<file path="src/rtl/phase_frame_tx_pkg.sv">
// rtl/phase_frame_tx_pkg.sv - shared types and constants for the phase-mean frame transmitter
package phase_frame_tx_pkg;

   typedef enum logic [2:0] {
      IDLE = 3'd0,
      SYNC = 3'd1,
      SEQ  = 3'd2,
      DATA = 3'd3,
      CSUM = 3'd4
   } state_t;

   localparam int          N_CH          = 6;
   localparam int          DATA_BYTES    = 2 * N_CH;
   localparam int          FRAME_LEN     = DATA_BYTES + 3;
   localparam int          SNAP_W        = 16 * N_CH;
   localparam logic [3:0]  LAST_IDX      = 4'(DATA_BYTES - 1);
   localparam logic [7:0]  SYNC_BYTE_DEF = 8'hA5;

endpackage

</file>
<file path="src/rtl/phase_frame_byte_mux.sv">
// rtl/phase_frame_byte_mux.sv - selects one snapshot byte by index, channel 1 MSB byte at index 0
module phase_frame_byte_mux
   import phase_frame_tx_pkg::*;
(
   input  logic [SNAP_W-1:0] snap,
   input  logic [3:0]        idx,
   output logic [7:0]        data
);

   always_comb begin
      data = '0;
      for (int i = 0; i < DATA_BYTES; i++) begin
         if (idx == 4'(i)) begin
            data = snap[SNAP_W-1-8*i -: 8];
         end
      end
   end

endmodule

</file>
<file path="src/rtl/phase_frame_tx.sv">
// rtl/phase_frame_tx.sv - snapshots six phase means on capture and streams them as a
// 15-byte framed packet (sync, seq, 12 data bytes, xor checksum) over valid/ready
module phase_frame_tx
   import phase_frame_tx_pkg::*;
#(
   parameter logic [7:0] SYNC_BYTE = SYNC_BYTE_DEF,
   parameter int         OVR_W     = 8
) (
   input  logic                    clock,
   input  logic                    reset,
   input  logic                    capture,
   input  logic signed [15:0]      phase_1,
   input  logic signed [15:0]      phase_2,
   input  logic signed [15:0]      phase_3,
   input  logic signed [15:0]      phase_4,
   input  logic signed [15:0]      phase_5,
   input  logic signed [15:0]      phase_6,
   output logic [7:0]              tx_data,
   output logic                    tx_valid,
   input  logic                    tx_ready,
   output logic                    busy,
   output logic [7:0]              seq_num,
   output logic [OVR_W-1:0]        ovr_count
);

   state_t              state, state_n;
   logic [3:0]          idx, idx_n, mux_idx;
   logic [SNAP_W-1:0]   snap, snap_n;
   logic [7:0]          csum, csum_n;
   logic [7:0]          seq_n, tx_data_n, mux_data;
   logic                tx_valid_n;
   logic [OVR_W-1:0]    ovr_n;
   logic                hs, accept;

   assign hs      = tx_valid && tx_ready;
   // a capture is taken when idle, or when it coincides with the checksum handshake
   assign accept  = capture && ((state == IDLE) || ((state == CSUM) && hs));
   assign busy    = (state != IDLE);
   // the byte loaded on the next handshake: index 0 after SEQ, idx+1 within DATA
   assign mux_idx = (state == DATA) ? (idx + 4'd1) : 4'd0;

   phase_frame_byte_mux u_byte_mux (
      .snap (snap),
      .idx  (mux_idx),
      .data (mux_data)
   );

   always_comb begin
      state_n    = state;
      idx_n      = idx;
      snap_n     = snap;
      csum_n     = csum;
      seq_n      = seq_num;
      tx_data_n  = tx_data;
      tx_valid_n = tx_valid;
      ovr_n      = ovr_count;

      if (capture && !accept && (ovr_count != {OVR_W{1'b1}})) begin
         ovr_n = ovr_count + OVR_W'(1);
      end

      case (state)
         IDLE: ;
         SYNC: begin
            if (hs) begin
               state_n   = SEQ;
               tx_data_n = seq_num;
            end
         end
         SEQ: begin
            if (hs) begin
               state_n   = DATA;
               idx_n     = 4'd0;
               csum_n    = csum ^ tx_data;
               tx_data_n = mux_data;
            end
         end
         DATA: begin
            if (hs) begin
               csum_n = csum ^ tx_data;
               if (idx == LAST_IDX) begin
                  state_n   = CSUM;
                  tx_data_n = csum ^ tx_data;
               end else begin
                  idx_n     = idx + 4'd1;
                  tx_data_n = mux_data;
               end
            end
         end
         CSUM: begin
            if (hs) begin
               seq_n      = seq_num + 8'd1;
               state_n    = IDLE;
               tx_valid_n = 1'b0;
            end
         end
         default: begin
            state_n    = IDLE;
            tx_valid_n = 1'b0;
         end
      endcase

      // overrides the CSUM return-to-idle so back-to-back frames have no gap
      if (accept) begin
         snap_n     = {phase_1, phase_2, phase_3, phase_4, phase_5, phase_6};
         csum_n     = 8'd0;
         idx_n      = 4'd0;
         state_n    = SYNC;
         tx_data_n  = SYNC_BYTE;
         tx_valid_n = 1'b1;
      end
   end

   always_ff @(posedge clock or posedge reset) begin
      if (reset) begin
         state     <= IDLE;
         idx       <= 4'd0;
         snap      <= '0;
         csum      <= 8'd0;
         seq_num   <= 8'd0;
         tx_data   <= 8'd0;
         tx_valid  <= 1'b0;
         ovr_count <= '0;
      end else begin
         state     <= state_n;
         idx       <= idx_n;
         snap      <= snap_n;
         csum      <= csum_n;
         seq_num   <= seq_n;
         tx_data   <= tx_data_n;
         tx_valid  <= tx_valid_n;
         ovr_count <= ovr_n;
      end
   end

endmodule

</file>
<file path="config.mk">
export PLATFORM = asap7
export DESIGN_NAME = phase_frame_tx
export DESIGN_NICKNAME = d
export VERILOG_FILES = /design/src/rtl/phase_frame_tx_pkg.sv /design/src/rtl/phase_frame_byte_mux.sv /design/src/rtl/phase_frame_tx.sv
export SDC_FILE = /design/constraint.sdc
export NUM_CORES = 1
export LEC_CHECK = 0
export BUFFER_PORTS_ARGS = -buffer_cell BUFx4_ASAP7_75t_R
export CAP_MARGIN = 40
export CORE_MARGIN = 1
export CORE_UTILIZATION = 52
export CORNER = TC
export CTS_CLUSTER_DIAMETER = 25
export DETAILED_ROUTE_END_ITERATION = 8
export PLACE_DENSITY_LB_ADDON = 0.2
export SYNTH_ARGS = -nofsm -noshare
export SYNTH_HDL_FRONTEND = slang
export SYNTH_SLANG_ARGS = --single-unit
</file>
<file path="constraint.sdc">
# times in ps, capacitances in fF
create_clock -name clock -period 390 [get_ports clock]
set_input_delay 58.5 -clock clock [delete_from_list [all_inputs] [get_ports clock]]
set_output_delay 58.5 -clock clock [all_outputs]
set_load 10 [all_outputs]
</file>
==> out/qor.txt, run 1 <==
CTS max path bufs -> 2
Synthesized cell area -> 108 µm²
Crit path max fanout -> 48
Layout cell share with drive strength beyond 1 -> 39.7%
GPL Wtd Cong -> 0.589
Starting density of the core -> 52.7%
Setup TNS -> 0 ps
Fin util -> 67.0%
Setup Viol. Count Final -> 0
Row count -> 53
Pleak -> 110 nW
Setup CP Type -> reg -> reg
Setup crit start kind -> register
DIE WIDTH -> 16.4 µm
Skew-Pair Late Insertion Delay -> 84 ps
WHS -> 3.36 ps
Critical Path RT -> 454 ps
Port bufs -> 125
H-Tree Depth -> 4
Ant. Diodes -> 0
Drt wl/cell -> 1.98 µm
Place WS -> 28.4 ps
FF+latch count, synth -> 136
Hpwl dp -> 1.73 mm
Tot Pwr -> 0.993 mW
Drt drc -> 0
Grt ovf -> 0
Run status -> completed
Crit. End Element -> register
PwrDens -> 7210 mW/mm²
Most frequent cells in the layout -> 136 x DFFASRHQNx1, 136 x TIEHIx1, 126 x BUFx4, 124 x NAND2x1, 112 x OA21x2
Vias in the first global route -> 7326
Synth Area per Inst -> 0.145 µm²
CTS tree -> built
Final wirelength -> 2.32 mm
Final Skew -> 5.29 ps
Crit path setup slack, layout -> 17.8 ps
Int Pwr -> 0.691 mW
Slew margin rel. -> 47.7%
Maximum vdd ir drop -> 2.70 mV
Core Area -> 206 µm²
Post-CTS sizing -> 0
Initial DRC count -> 276
Final count of pins violating max slew -> 0
Post-synthesis sequential area ratio -> 47.6%
Post-synth ARST share -> 100%
Chip height -> 16.4 µm
Worst Hold Class -> in -> async
First-pass GRT wire length -> 3.63 mm
Sequential share of power -> 39.9%
Number of post-CTS setup repair buffers -> 0
DRT Pass-1 Iters -> 6
Pin count of the biggest net entering global routing -> 64
Synth Flop Type -> DFFASRHQNx1
Num CTS Buffers -> 17
Sw frac -> 30.4%
Yosys warns -> 1
Global-route usage over all layers -> 10.6%
Max Clk Rate -> 2690 MHz
Unique masters post-synth -> 35
Worst-path clk slew -> 16 ps
Max-Cap Viols -> 0
Layout area overhead -> 27.1%
Setup repair after global routing missed its margin -> no
Fillers -> 1074
Psw -> 0.302 mW
Worst-Margin Slew -> 167 ps
Synthesized instance count -> 745
Tcrit/Tclk final -> 95.4%
Clk pwr share -> 39.7%
Vias per inst -> 6.93
Clock Sinks -> 136
Final Hold Violating Endpoints -> 0
Nets@finish -> 1156
Die area -> 270 µm²
Via count -> 8135
IO Pins -> 126
DR WL M3 -> 1.18 mm
WL M2 -> 818 µm
Root buffer cell -> BUFx4
M4 wire length -> 241 µm
Post-route ant nets -> 0
Worst path arrival time -> 436 ps
Fin crit period -> 372 ps
Comb pwr share -> 20.4%
## path summary, 6_finish.rpt
path / startpoint / end / slack, ps / cells after the start
worst min-delay path: reset / ovr_count[5] / 3 / 2
max in group asynchronous: reset / snap[48] / 264 / 3
min in group clock: phase_3[13] / snap[61] / 4 / 2
worst max register to register: state[1] / snap[65] / 18 / 6
worst max-delay path: state[1] / snap[65] / 18 / 6
worst min register to register: ovr_count[7] / ovr_count[7] / 60 / 1
## cell type report
class	instances	area [µm²]	area share, %
Tap cell	106	3.09	2.25
Clock inverter	10	0.846	0.614
Multi-Input combinational cell	474	49.4	35.9
Timing Repair Buffer	199	18.8	13.6
Inverter	92	4.07	2.95
Sequential cell	136	51.6	37.4
Tie cell	136	5.95	4.32
Clock buffer	21	3.99	2.90
## layer usage
layer,GRT usage [%],share of wire (%)
M7,0,0
M6,0,0
M5,2.83,3.6
M4,3.78,10
M3,21.1,51
M2,24.5,35
## power groups by stage
stage	Clock [mW]	Combinational (mW)	Sequential (mW)
after floorplan	0	0.137	0.401
after global placement	0	0.194	0.404
after detailed placement	0	0.195	0.404
after CTS	0.397	0.195	0.397
after global routing	0.410	0.212	0.398
final	0.394	0.203	0.396
## critical path, stage by stage (launching register included)
cell         delay [ps]
DFFASRHQNx1          84
NAND2x1              25
OR4x1                58
AO21x2               45
BUFx3                61
NAND2x1              31
OA21x2               26
## synth_stat cells, types with 3 or more instances
master / n / area, µm²
AND2x2: 29 / 2.54
AND3x1: 9 / 0.787
AND4x1: 13 / 1.33
AND5x1: 3 / 0.350
AO21x1: 29 / 2.54
AO221x1: 20 / 2.92
AO22x1: 5 / 0.656
AO32x1: 6 / 0.700
AO33x2: 9 / 1.31
AOI21x1: 10 / 1.17
BUFx2: 34 / 2.48
BUFx3: 6 / 0.525
DFFASRHQNx1: 136 / 51.6
INVx1: 92 / 4.02
NAND2x1: 124 / 10.8
NOR2x1: 15 / 1.31
OA211x2: 13 / 1.52
OA21x2: 112 / 11.4
OA222x2: 3 / 0.525
OA22x2: 3 / 0.437
OAI21x1: 14 / 1.63
OAI22x1: 7 / 1.02
OR3x1: 14 / 1.22
OR4x1: 8 / 0.816
OR5x1: 3 / 0.350
XNOR2x2: 11 / 1.76
XOR2x2: 7 / 1.12
## sequential cells by signal, summed over array words and instances (netlist names)
register   cells
csum           8
idx            4
ovr_count      8
seq_num        8
snap          96
state          3
tx_data        8
tx_valid       1
## timing repair
action | 4_1_cts | 5_1_grt
hold buffers | 0 | 52
setup endpoints to repair | 0 | 0
hold endpoints to repair | 0 | 52
## cell families after synthesis
logic type | share of synthesized area, %
buffers and inverters | 6.76
xor gates and xnor gates | 2.83
DFF | 47.6
AOI/OAI and AO/OA | 24.2
other | 0.0404
and+or+nand+nor | 18.6
## through the flow
step	cells	cell area, µm²
2_1_floorplan	880	114
4_1_cts	1122	134
5_1_grt	1174	138
3_5_place_dp	1091	129
6_report	1174	138
3_3_place_gp	1091	129
Note: power is estimated with default switching activity, not from simulation.
==> inputs of run 2 (changes only) <==
Settings changed: ABC_AREA set to 1.
==> out/qor.txt, run 2 <==
Run status -> completed
WL M2 -> 861 µm (+5.3%)
Pin count of the biggest net entering global routing -> 84 (+31%)
WHS -> 4.09 ps (+0.729 ps)
Setup repair after global routing missed its margin -> no
Final Hold Violating Endpoints -> 0 (unchanged)
Die area -> 265 µm² (-1.7%)
Top cells by area, synth -> DFFASRHQNx1 49%, NOR2x1 11%, AO21x1 10%
Setup Viol. Count Final -> 0 (unchanged)
Post-DP Area -> 127 µm² (-1.7%)
Non-filler cells, final -> 1198 (+2.0%)
Synthesized instance count -> 724 (-2.8%)
Max-Cap Viols -> 0 (unchanged)
WHS Endpoint -> snap[69]
Critical Path RT -> 451 ps (-3 ps)
Final Cell Area -> 139 µm² (+0.80%)
Reg2Reg Setup Slack -> 16 ps (about the same)
Post-CTS sizing -> 0 (unchanged)
Count leader, synth -> DFFASRHQNx1
Layout cell share with drive strength beyond 1 -> 32.8% (-6.9 points)
Post-synthesis sequential area ratio -> 48.5% (+0.94 points)
Initial DRC count -> 314 (+14%)
Ant. Diodes -> 0 (unchanged)
Root buffer cell -> BUFx4
Most frequent cells in the layout -> 136 x DFFASRHQNx1, 136 x TIEHIx1, 130 x NOR2x1, 126 x BUFx4, 122 x AO21x1
CTS tree -> built
Tcrit/Tclk final -> 95.8% (+0.35 points)
Fillers -> 1020 (-5.0%)
DRT Pass-1 Iters -> 4 (-2)
Area of the multi-input gates -> 48.5 µm² (-1.8%)
Yosys warns -> 1 (unchanged)
Worst-Margin Slew -> 178 ps (+11.1 ps)
Chip height -> 16.3 µm (-0.86%)
Layout area overhead -> 30.7%
Setup TNS -> 0 ps (unchanged)
Crit. End Element -> register
FF+latch count, synth -> 136 (unchanged)
GPL Wtd Cong -> 0.572 (-3.0%)
H-Tree Depth -> 4 (unchanged)
Reg2reg end -> tx_data[4]
Synthesized cell area -> 106 µm² (-1.9%)
Crit path max fanout -> 8 (-83%)
Worst-path clk slew -> 16 ps (about the same)
Synth Area per Inst -> 0.147 µm² (+0.91%)
Num CTS Buffers -> 17 (unchanged)
Most flops, register -> snap
Pleak -> 103 nW (-6.3%)
Unique masters post-synth -> 33 (-5.7%)
CTS max path bufs -> 2 (unchanged)
Final Skew -> 5.63 ps (+0.339 ps)
Worst Hold Class -> in -> reg
IO Pins -> 126 (unchanged)
Reg2reg start -> state[0]
Max Clk Rate -> 2680 MHz (-0.37%)
Worst path arrival time -> 435 ps (about the same)
Via count -> 7868 (-3.3%)
Setup crit start kind -> register
Setup CP Type -> reg -> reg
Clock Sinks -> 136 (unchanged)
Drt wl/cell -> 1.88 µm (-5.3%)
First-pass GRT wire length -> 3.49 mm (-3.7%)
Post-synth ARST share -> 100% (unchanged)
Row count -> 52 (-1.9%)
Hpwl dp -> 1.65 mm (-4.3%)
Min-Delay Path Depth -> 2
Skew-Pair Late Insertion Delay -> 84 ps (about the same)
Slew margin rel. -> 44.2% (-3.5 points)
Vias in the first global route -> 6869 (-6.2%)
Nets@finish -> 1181 (+2.2%)
PwrDens -> 16700 mW/mm² (+130%)
Yosys top cell by area -> DFFASRHQNx1
Post-synth top area share -> 48.5% (+0.94 points)
Synth Flop Type -> DFFASRHQNx1
Core Area -> 200 µm² (-2.6%)
Vias per inst -> 6.57 (-5.2%)
Final count of pins violating max slew -> 0 (unchanged)
Grt ovf -> 0 (unchanged)
Hold_sp -> phase_2[5]
Post-route ant nets -> 0 (unchanged)
M4 wire length -> 248 µm (+2.9%)
Port bufs -> 125 (unchanged)
DR WL M3 -> 1.06 mm (-10%)
Fin crit period -> 374 ps (+1.38 ps)
Max reg flops -> 96 (unchanged)
Global-route usage over all layers -> 10.4% (-0.25 points)
Synth cell count leaders -> 136 x DFFASRHQNx1, 130 x NOR2x1, 122 x AO21x1
Drt drc -> 0 (unchanged)
Register area -> 51.6 µm² (unchanged)
Final wirelength -> 2.25 mm (-3.3%)
Maximum vdd ir drop -> 6.68 mV (+150%)
Placed Cells -> 1073 (-1.6%)
DIE WIDTH -> 16.3 µm (-0.86%)
Starting density of the core -> 53.1% (+0.37 points)
Path depth of the worst reg2reg path -> 11 (+5)
Place WS -> 6.62 ps (-21.8 ps)
Crit path setup slack, layout -> 16.4 ps (-1.38 ps)
==> run 2: cells by family after synthesis <==
logic type / Yosys count / synth area share [%]
simple gates: 248 / 21.7
buf+inv: 100 / 5.74
other cells: 1 / 0.0412
flops: 136 / 48.5
xor+xnor: 22 / 3.32
compound gates: 217 / 20.6
==> run 2: metal layers <==
layer / up-vias / track usage, % / part of all wire (%)
M1: 2966 / - / -
M2: 4287 / 26.1 / 38
M3: 527 / 18.5 / 47
M4: 88 / 3.21 / 11
M5: 0 / 3.55 / 3.6
M6: 0 / 0 / 0
M7: - / 0 / 0
==> run 2: layout make-up <==
cell class / instances / share of cell area [%]
flip-flops and latches: 136 / 37.1
inverters: 66 / 2.22
tie cells: 136 / 4.29
clock inverters: 9 / 0.567
multi-input cells: 487 / 35.0
well taps: 104 / 2.19
clock buffers: 23 / 3.06
repair buffers: 237 / 15.6
==> run 2: through the flow <==
step	total power, mW	utilization (%)
finish	2.31	69.3
global route	2.39	69.3
CTS	2.30	66.5
detailed placement	1.90	63.4
global placement	1.89	63.4
floorplan	1.73	-
==> run 2: worst max-delay path: stages (launching register included) <==
cell	delay, ps
DFFASRHQNx1	81
BUFx3	34
NOR3x2	24
AND3x1	60
INVx1	32
OAI21x1	22
NOR3x1	20
OAI21x1	17
AOI21x1	14
OAI21x1	18
AOI21x1	13
OAI21x1	13
==> run 2: power breakdown <==
group	total (mW)	internal, mW	leakage, nW	switching [mW]
Clock	0.403	0.231	7.11	0.172
Sequential	0.850	0.677	23.3	0.173
Combinational	1.06	0.485	72.2	0.578
Total	2.31	1.39	103	0.922
==> run 2: how the worst max path moves through the flow <==
stage	from	endpoint	slack, ps
6_report	state[0]	tx_data[4]	16
5_1_grt	state[0]	tx_data[1]	2
4_1_cts	idx[1]	tx_data[3]	7
3_5_place_dp	idx[1]	tx_data[3]	7
3_3_place_gp	idx[1]	tx_data[3]	16
2_1_floorplan	state[2]	tx_data[1]	50
==> run 2: what timing repair did <==
action,4_1_cts,5_1_grt
endpoints found under the hold margin,16,78
setup buffers,0,1
setup endpoints to repair,0,3
hold buffers,16,76
